`src/rtl/if_stage_fetch.sv`:
```
// IF stage: PC register, next-PC select, IF/ID pipeline register and run/step/halt control.
// Optional fetched-instruction counter enabled by defining IF_FETCH_COUNT_EN.
module if_stage_fetch #(
   parameter int                   BITS_SIZE   = 32,
   parameter logic [BITS_SIZE-1:0] RESET_PC    = '0,
   parameter logic [5:0]           HALT_OPCODE = 6'b111111
) (
   input  logic                 i_clk,
   input  logic                 i_reset_n,
   input  logic                 i_enable,
   input  logic                 i_mode_step,
   input  logic                 i_step,
   input  logic                 i_stall,
   input  logic                 i_flush,
   input  logic [1:0]           i_pc_src,
   input  logic [BITS_SIZE-1:0] i_branch_addr,
   input  logic [BITS_SIZE-1:0] i_jump_addr,
   input  logic [BITS_SIZE-1:0] i_jr_addr,
   input  logic [BITS_SIZE-1:0] i_instr,
   output logic [BITS_SIZE-1:0] o_pc,
   output logic [BITS_SIZE-1:0] o_ifid_pc4,
   output logic [BITS_SIZE-1:0] o_ifid_instr,
   output logic                 o_ifid_valid,
   output logic                 o_halted,
   output logic [BITS_SIZE-1:0] o_fetch_count
);

   typedef enum logic [1:0] {
      S_IDLE,
      S_RUN,
      S_STEP,
      S_HALTED
   } state_e;

   localparam logic [BITS_SIZE-1:0] PC_INC     = BITS_SIZE'(4);
   localparam logic [BITS_SIZE-1:0] ALIGN_MASK = ~BITS_SIZE'(3);

   state_e               state_q, state_d;
   logic [BITS_SIZE-1:0] pc_q, pc_d;
   logic [BITS_SIZE-1:0] ifid_pc4_q, ifid_pc4_d;
   logic [BITS_SIZE-1:0] ifid_instr_q, ifid_instr_d;
   logic                 ifid_valid_q, ifid_valid_d;
   logic                 halted_q, halted_d;
   logic                 step_prev_q;

   logic [BITS_SIZE-1:0] pc_plus4;
   logic [BITS_SIZE-1:0] next_pc;
   logic                 step_edge;
   logic                 adv;
   logic                 is_halt;

   always_comb begin
      pc_plus4  = pc_q + PC_INC;
      step_edge = i_step & ~step_prev_q;
      adv       = (state_q == S_RUN) | ((state_q == S_STEP) & step_edge);
      is_halt   = (i_instr[BITS_SIZE-1 -: 6] == HALT_OPCODE);

      unique case (i_pc_src)
         2'b00:   next_pc = pc_plus4;
         2'b01:   next_pc = i_branch_addr;
         2'b10:   next_pc = i_jump_addr;
         default: next_pc = i_jr_addr;
      endcase
      next_pc = next_pc & ALIGN_MASK;
   end

   always_comb begin
      // NOTE: every _d gets a hold default first so no path through the case infers a latch.
      state_d      = state_q;
      pc_d         = pc_q;
      ifid_pc4_d   = ifid_pc4_q;
      ifid_instr_d = ifid_instr_q;
      ifid_valid_d = ifid_valid_q;

      unique case (state_q)
         S_IDLE: begin
            if (i_enable) state_d = i_mode_step ? S_STEP : S_RUN;
         end
         S_RUN, S_STEP: begin
            // Stall wins over flush and redirect; a step edge seen during stall is simply lost.
            if (adv && !i_stall) begin
               if (i_flush) begin
                  pc_d         = next_pc;
                  ifid_pc4_d   = '0;
                  ifid_instr_d = '0;
                  ifid_valid_d = 1'b0;
               end else begin
                  ifid_pc4_d   = pc_plus4;
                  ifid_instr_d = i_instr;
                  ifid_valid_d = 1'b1;
                  if (is_halt) state_d = S_HALTED;
                  else         pc_d    = next_pc;
               end
            end
         end
         default: begin
            // Drain: keep pushing bubbles behind the HALT while the PC stays frozen.
            ifid_pc4_d   = '0;
            ifid_instr_d = '0;
            ifid_valid_d = 1'b0;
         end
      endcase

      halted_d = (state_d == S_HALTED);
   end

   // NOTE: sequential state uses non-blocking assignments so all flops update from pre-edge values.
   always_ff @(posedge i_clk or negedge i_reset_n) begin
      if (!i_reset_n) begin
         state_q      <= S_IDLE;
         pc_q         <= RESET_PC;
         ifid_pc4_q   <= '0;
         ifid_instr_q <= '0;
         ifid_valid_q <= 1'b0;
         halted_q     <= 1'b0;
         step_prev_q  <= 1'b0;
      end else begin
         state_q      <= state_d;
         pc_q         <= pc_d;
         ifid_pc4_q   <= ifid_pc4_d;
         ifid_instr_q <= ifid_instr_d;
         ifid_valid_q <= ifid_valid_d;
         halted_q     <= halted_d;
         step_prev_q  <= i_step;
      end
   end

   assign o_pc         = pc_q;
   assign o_ifid_pc4   = ifid_pc4_q;
   assign o_ifid_instr = ifid_instr_q;
   assign o_ifid_valid = ifid_valid_q;
   assign o_halted     = halted_q;

`ifdef IF_FETCH_COUNT_EN
   logic [BITS_SIZE-1:0] fetch_count_q, fetch_count_d;

   // Counts exactly the edges that load a real instruction (HALT included).
   always_comb begin
      fetch_count_d = fetch_count_q;
      if (adv && !i_stall && !i_flush) fetch_count_d = fetch_count_q + BITS_SIZE'(1);
   end

   always_ff @(posedge i_clk or negedge i_reset_n) begin
      if (!i_reset_n) fetch_count_q <= '0;
      else            fetch_count_q <= fetch_count_d;
   end

   assign o_fetch_count = fetch_count_q;
`else
   assign o_fetch_count = '0;
`endif

endmodule

```
`config.mk`:
```
export PLATFORM = asap7
export DESIGN_NAME = if_stage_fetch
export DESIGN_NICKNAME = d
export VERILOG_FILES = /design/src/rtl/if_stage_fetch.sv
export SDC_FILE = /design/constraint.sdc
export NUM_CORES = 1
export LEC_CHECK = 0
export ABC_CLOCK_PERIOD_IN_PS = 680
export BUFFER_PORTS_ARGS = -buffer_cell BUFx2_ASAP7_75t_R
export CORE_MARGIN = 2
export CORE_UTILIZATION = 55
export CORNER = TC
export DETAILED_ROUTE_END_ITERATION = 8
export PLACE_DENSITY = 0.88
export SYNTH_ARGS = -nofsm -noshare
export SYNTH_HDL_FRONTEND = slang
export SYNTH_SLANG_ARGS = --single-unit
```
`constraint.sdc`:
```
# times in ps, capacitances in fF
create_clock -name i_clk -period 680 [get_ports i_clk]
set_input_delay 34 -clock i_clk [delete_from_list [all_inputs] [get_ports i_clk]]
set_output_delay 34 -clock i_clk [all_outputs]
set_load 5 [all_outputs]
```
; ---- Word level (Yosys, flattened, before mapping)
; Index checks and enable logic that the tools add are counted.
[word_totals]
word_cells = 46
regBits = 101
output_inout_bits = 130
input_bits = 137
[op_classes]
reduce_logical = 7
n_bitwise = 5
n_eq_ne = 8
mux = 18
addsub = 1
[op_table]
columns = cell, n
row1 = $mux W32, 6
row2 = $pmux W32 S2, 2
row3 = $pmux W32 S3, 1
row4 = $add A32 B3 Y32 const B, 1
row5 = $mux W2, 5
row6 = $eq A2 B2 Y1 const B, 3
row7 = $eq A6 B6 Y1 const B, 1
row8 = $eq A2 B1 Y1 const B, 2
row9 = $logic_not A2 Y1, 2
row10 = $ne A2 B2 Y1 const B, 2
row11 = $pmux W2 S2, 1
row12 = $reduce_and A3 Y1, 1
row13 = $and A1 B1 Y1, 2
row14 = $mux W1, 2
row15 = $not A1 Y1, 2
row16 = $pmux W1 S2, 1
row17 = $reduce_and A2 Y1, 1
row18 = $reduce_or A2 Y1, 1
row19 = $logic_and A1 B1 Y1, 1
row20 = $logic_not A1 Y1, 1
row21 = $or A1 B1 Y1, 1

; ---- Depth between registers and ports, before layout
; Gate-level depths: netlist of the first run.
[depth]
ltp_word = 8
ltp_mapped = 8
mapped_depth_nobuf = 5

; ---- Worst setup path after synthesis of the first run
; No wires, ideal clock.
[synth_timing]
path_kind = register to register
from = reg pc_q[5] (netlist: o_pc[5])
to = reg pc_q[18] (netlist: o_pc[18])
stages_incl_launch_ff = 7
required_time_ps = 651.4
period_less_slack_ps = 324.4
setup_slack_ps = 355.6
n_path_buf = 1
setup_time_ps = 28.6
t_arrival_ps = 295.9
path_cell_list = DFFASRHQNx1 > OR5x1 > BUFx3 > OR3x1 > OR4x1 > AO221x1 > AOI22x1
[synth_between]
elab_chain_cells = 4
[synth_rtl]
columns = element, line_no
row1 = start: declaration, 39  ; logic [BITS_SIZE-1:0] pc_q, pc_d;
row2 = start signal: assignment, 119  ; pc_q <= pc_d;
row3 = $add A32 B3 Y32 (*), 53  ; pc_plus4 = pc_q + PC_INC;
row4 = $pmux W32 S3 (*), 58  ; unique case (i_pc_src)
row5 = $mux W32, 91  ; if (is_halt) state_d = S_HALTED;
row6 = $mux W32 (*), 82  ; if (i_flush) begin
; Mark *: on every way between the ends. The rest lies on a longest branch, timed or not. The select of a mux whose other input is x is not followed.
; A chain may end at the register's enable or synchronous reset.

; ---- Worst setup path in the final report of the first run
[layout_timing]
from = in i_flush
to = reg pc_q[17] (netlist: o_pc[17])
[layout_between]
elab_chain_cells = 2
word_cells_on_any_way = 3
cone_classes = 1 x eq/ne / 1 x mux / 1 x reduce/logical
[layout_rtl]
columns = element, line_no
row1 = start: declaration, 14  ; input logic i_flush,
row2 = $ne A2 B2 Y1 (no line), --
row3 = $reduce_and A3 Y1 (no line), --
; Several ways; a longest one is shown, not always the timed one.

==> reports/qor.csv, run 1 <==
metric,value,unit
core area,157,um^2
drt pass-1 iters,4,
Die Area,279,um^2
number of port buffers,224,
area occupied by multi-input gates,40.2,um^2
required time of the critical path,727,ps
Post-route DRC,0,
cts bufs inserted,9,
async set-reset flop share out of synthesis,100,%
Worst path max stage delay,142,ps
Worst Reg-to-Reg Cells,6,
max_slew headroom,20.6,%
drt wl/cell,2.49,um
Placer Congestion,0.599,
xor-xnor portion of the synthesized cell area,1.10,%
setup bufs post-CTS,0,
"top cells by area, synth","DFFASRHQNx1 41%, AO32x1 8.5%, BUFx2 7.1%, INVx1 5.3%, AND2x2 3.8%",
ANT cells,0,
fin crit share,63.3,%
clock root cell,BUFx4,
Overflow after GRT,0,
crit path DAT,478,ps
Max H-tree Level,3,
HP Start,i_jump_addr[5],
max-slew violations,0,
Critical R2R Capture,o_pc[31],
share of cells above drive strength 1,38.9,%
Vias,7975,
Detailed Place HPWL,2040,um
largest family of logic cells by synthesized area,compound AO/OA/AOI/OAI gates,
placed inst area,107,um^2
register area,36.8,um^2
Max rail drop VDD,0.00162,V
outcome,completed,
min cycle time layout,431,ps
final instance area,112,um^2
setup TNS,0,ps
post-synthesis simple-gate area fraction,17.2,%
complex-gate fraction of the synthesized area,27.0,%
CP Launch Point,i_flush,
DR vias/cell,7.34,
Max Clk Rate,2320,MHz
area growth from synthesis to layout,26.7,%
Clock Pin Slew Worst Setup and Hold Paths,29,ps
Post-Syn Instances,661,
R2R Setup Slk,296,ps
crit-path cells,"BUFx2, BUFx2, INVx1, BUFx3, AND3x1, NAND2x1, NAND2x1, OA22x2",
Mapped Area,88.7,um^2
"Top FF cell, synth",DFFASRHQNx1,
Initial Util,56.5,%
Final Hold Fails,0,
most frequent cells after synthesis,"107 x INVx1, 97 x DFFASRHQNx1, 86 x BUFx2",
initial drt markers,210,
top cell type's share of synthesized area,41.4,%
worst-skew pair later-pin latency,68,ps
routed wire length,2710,um
most frequent cell after synthesis,INVx1,
post-synthesis adder-cell area fraction,0,%
RSZ-0062 raised after global routing,false,
Tot GR Track Use,11.2,%
Worst R2R Start,state_q[1],
Power Density,5370,mW/mm^2
Power Total,603,uW
slew at the pin closest to its max-slew limit,254,ps
Fillers,813,
Final nets,1127,
Setup-failing EPs final,0,
CP Max Fanout,42,
synth warn,1,
Synth area leader,DFFASRHQNx1,
largest net degree at the start of global routing,78,
FP Rows,46,
IO Pins,267,
CTS tree,built,
first-pass GRT wire length,4000,um
Synth Register Bits,97,
die width,16.7,um
Max Cap Viol,0,
startpoint types,input pin,
"Core Util, Final",71.6,%
CP endpoint,o_pc[17],
DRT antenna net count,0,
HP Class,input pin to flip-flop,
Slowest cell on crit path,NAND2x1,
Post-Syn Area per Cell,0.134,um^2
vias in the first global route,7144,
Num Clock Sinks,97,
crit path capture type,flip-flop,
Yosys cell types,41,
Clock Tree Buf Depth,2,
skew final,5.54,ps
Leak,76.7,nW
Setup CP Type,input pin to flip-flop,
sequential fraction of the synthesis area,41.4,%
DIE HEIGHT,16.7,um
cells in the final DEF (no fill, tap or decap), types with 2 or more instances in the layout:
cell and count:
AOI21x1 2, BUFx10 3, OA22x2 8, TIEHIx1 97, OR3x1 22, AND2x2 39
OR5x1 5, NAND2x1 21, BUFx2 277, AO222x2 3, BUFx3 4, AND3x1 20
AND4x1 2, BUFx4 9, OA211x2 15, INVx1 107, AO21x1 37, OAI21x1 7
OR2x2 10, OAI22x1 9, AOI221x1 2, AO31x2 2, DFFASRHQNx1 97, AO22x1 11
NAND3x1 3, NOR2x1 9, XNOR2x2 4, TIELOx1 36, OR4x1 22, OA21x2 7
AO32x1 65, AOI22x1 20, NOR3x1 6, AO221x1 5
critical path: cells and delay by family:
family / cells / cell delay, ps
AO/OA/AOI/OAI: 1 / 57
buffers and inverters: 4 / 93
AND/OR/NAND/NOR: 3 / 261
cell families (layout without fill, tap and decap cells):
group / after synthesis / after routing
and+or+nand+nor: 161 / 161
DFF: 97 / 97
buffers and inverters: 199 / 402
xor gates and xnor gates: 6 / 6
AOI/OAI and AO/OA: 196 / 196
other: 2 / 133
report_power, final:
part | switching [mW] | internal, mW
Combinational | 0.165 | 0.111
Clock | 0.0578 | 0.0470
Sequential | 0.0547 | 0.168
Total | 0.277 | 0.326
how the worst min path moves through the flow:
stage	end	slack (ps)	depth (start not counted)
3_3_place_gp	o_ifid_pc4[26]	41	1
6_report	o_pc[5]	2	4
5_1_grt	o_pc[14]	0.009	4
4_1_cts	o_pc[3]	0.6	4
2_1_floorplan	o_halted	13	0
3_5_place_dp	o_ifid_pc4[25]	41	1
sequential cells by signal, summed over array words and instances, names as in the netlist:
register and count:
step_prev_q 1, o_ifid_valid 1, o_halted 1, o_pc 30
o_ifid_instr 32, o_ifid_pc4 30, state_q 2
final cells by class:
cell class              instances  share of cell area (%)
repair buffers                279                    18.1
flip-flops and latches         97                    32.7
clock inverters                 2                   0.182
tie cells                     133                    5.18
well taps                      92                    2.39
inverters                     107                    4.16
multi-input cells             363                    35.7
clock buffers                  14                    1.49
metrics by stage:
step	std cells	hold WS (ps)	setup slack [ps]
final	1087	2.31	249
after global routing	1087	0.00913	245
after CTS	1076	0.628	269
after detailed placement	1019	41.2	214
after global placement	1019	40.9	217
after floorplan	792	12.8	356
per-layer routing:
metal / routed length (um) / vias up / global-route usage, %
M7: 0 / - / 0
M6: 0 / 0 / 0
M5: 88 / 2 / 2.76
M4: 571 / 110 / 8.09
M3: 1230 / 877 / 20.8
M2: 822 / 4143 / 23.3
M1: - / 2843 / -
timing repair:
item | in CTS | in global routing
hold buffers | 41 | 11
endpoints found under the hold margin | 57 | 11
resized for setup | 0 | 0
endpoints found under the setup margin | 0 | 0
Note: power is estimated with default switching activity, not from simulation.
==> run 2: changes to the inputs <==
==> config.mk (replaced) <==
export PLATFORM = asap7
export DESIGN_NAME = if_stage_fetch
export DESIGN_NICKNAME = d
export VERILOG_FILES = /design/src/rtl/if_stage_fetch.sv
export SDC_FILE = /design/constraint.sdc
export NUM_CORES = 1
export LEC_CHECK = 0
export ABC_CLOCK_PERIOD_IN_PS = 388
export BUFFER_PORTS_ARGS = -buffer_cell BUFx2_ASAP7_75t_R
export CORE_MARGIN = 2
export CORE_UTILIZATION = 46
export CORNER = TC
export DETAILED_ROUTE_END_ITERATION = 8
export PLACE_DENSITY = 0.79
export SYNTH_ARGS = -nofsm -noshare
export SYNTH_HDL_FRONTEND = slang
export SYNTH_SLANG_ARGS = --single-unit
==> constraint.sdc (replaced) <==
# times in ps, capacitances in fF
create_clock -name i_clk -period 388 [get_ports i_clk]
set_input_delay 19.4 -clock i_clk [delete_from_list [all_inputs] [get_ports i_clk]]
set_output_delay 19.4 -clock i_clk [all_outputs]
set_load 5 [all_outputs]
==> reports/qor.csv, run 2 (same netlist as run 1, synthesis figures left out) <==
metric,value,unit
area growth from synthesis to layout,32.3,%
Setup CP Type,flip-flop to flip-flop,
slew at the pin closest to its max-slew limit,199,ps
share of cells above drive strength 1,42.5,%
IO Pins,267,
Overflow after GRT,0,
DRT antenna net count,0,
CP Max Fanout,5,
max-slew violations,0,
Worst Reg-to-Reg Cells,7,
"commonest non-fill, non-tap cells in the layout","325 x BUFx2, 107 x INVx1, 97 x DFFASRHQNx1, 97 x TIEHIx1, 65 x AO32x1",
Hold Slack,4.23,ps
drt pass-1 iters,4,
Worst R2R Start,o_pc[2],
max FFs per register,32,
Initial Util,47.5,%
Power Density,9010,mW/mm^2
worst-skew pair later-pin latency,66,ps
core area,187,um^2
Critical R2R Capture,o_ifid_pc4[13],
Die Area,320,um^2
number of port buffers,224,
max_slew headroom,37.8,%
clock root cell,BUFx4,
initial drt markers,253,
Final nets,1191,
fin crit share,87.3,%
min cycle time layout,339,ps
skew final,4.90,ps
Max rail drop VDD,0.00229,V
Placer Congestion,0.604,
DIE HEIGHT,17.9,um
routed wire length,2810,um
Setup-failing EPs final,0,
vias in the first global route,7322,
crit path capture type,flip-flop,
cts bufs inserted,9,
FP Rows,50,
Max Clk Rate,2950,MHz
Final Hold Fails,0,
Tot GR Track Use,10.1,%
startpoint types,flip-flop,
"commonest non-fill, non-tap cell in the layout",BUFx2,
R2R Setup Slk,49,ps
Num Clock Sinks,97,
DR vias/cell,7.12,
crit path DAT,387,ps
HP Start,i_jr_addr[3],
drt wl/cell,2.43,um
Max H-tree Level,3,
HP Class,input pin to flip-flop,
Detailed Place HPWL,2090,um
setup TNS,0,ps
Leak,82.2,nW
hold depth,4,
CTS tree,built,
Clock Tree Buf Depth,2,
outcome,completed,
RSZ-0062 raised after global routing,false,
required time of the critical path,437,ps
worst hold endpoint,o_pc[3],
ANT cells,0,
Max Cap Viol,0,
PostCTS Resize Cnt,0,
die width,17.9,um
largest net degree at the start of global routing,56,
Clock Pin Slew Worst Setup and Hold Paths,26,ps
Post-route DRC,0,
Vias,8237,
first-pass GRT wire length,4150,um
==> run 2: cell count changes in the layout (fill, tap and decap cells not counted), sizes merged <==
| cell | previous run | this run |
|---|---|---|
| INV | 109 | 107 |
| BUF | 293 | 357 |
==> run 2: stage by stage <==
step | total power [mW] | cell area, um^2 | cells | util, % | setup WS [ps]
after floorplan | 0.757 | 94.4 | 792 | - | 63.6
after global placement | 0.885 | 109 | 1045 | 58.3 | 57.2
after detailed placement | 0.889 | 109 | 1045 | 58.3 | 55.7
after CTS | 1.06 | 117 | 1155 | 62.8 | 52.3
after global routing | 1.09 | 117 | 1157 | 62.9 | 40.4
final | 1.06 | 117 | 1157 | 62.9 | 49.3
==> run 2: report_power, final <==
part / internal, mW / leakage (nW) / switching (mW)
sequential: 0.295 / 15.0 / 0.0737
clock: 0.0628 / 1.65 / 0.0921
combinational: 0.217 / 65.5 / 0.316
total: 0.575 / 82.2 / 0.482
==> run 2: cell type report <==
cell class                 count  area [um^2]
fill                         983         69.3
multi-input combinational    363         40.2
sequential                    97         36.8
timing repair buffer         343         25.6
tie                          133         5.82
inverter                     107         4.68
tap                          100         2.92
clock buffer                  14         1.41
==> run 2: worst max path at each step <==
| stage | start | end | slack, ps | cells past startpoint |
|---|---|---|---|---|
| 3_5_place_dp | o_pc[4] | o_pc[18] | 56 | 5 |
| 3_3_place_gp | o_pc[2] | o_pc[31] | 57 | 6 |
| 2_1_floorplan | o_pc[5] | o_pc[18] | 64 | 6 |
| 5_1_grt | o_pc[2] | o_ifid_pc4[13] | 40 | 7 |
| 6_report | o_pc[2] | o_ifid_pc4[13] | 49 | 7 |
| 4_1_cts | o_pc[4] | o_pc[18] | 52 | 5 |
==> run 2: metal layers <==
| metal | wire length, um | vias to the layer above | global-route usage [%] |
|---|---|---|---|
| M1 | - | 2970 | - |
| M7 | 0 | - | 0 |
| M2 | 917 | 4272 | 21.2 |
| M4 | 560 | 104 | 6.85 |
| M5 | 97 | 0 | 2.75 |
| M6 | 0 | 0 | 0 |
| M3 | 1240 | 891 | 19.0 |
==> run 2: timing repair <==
| item | 4_1_cts | 5_1_grt |
|---|---|---|
| hold buffers | 96 | 2 |
| hold endpoints to repair | 96 | 1 |
| setup buffers | 0 | 0 |
==> run 2: critical path, stage by stage (launching register included) <==
cell	delay, ps
DFFASRHQNx1	78
BUFx3	34
OR4x1	44
OR4x1	56
OA21x2	34
OR4x1	44
OAI21x1	11
BUFx2	20
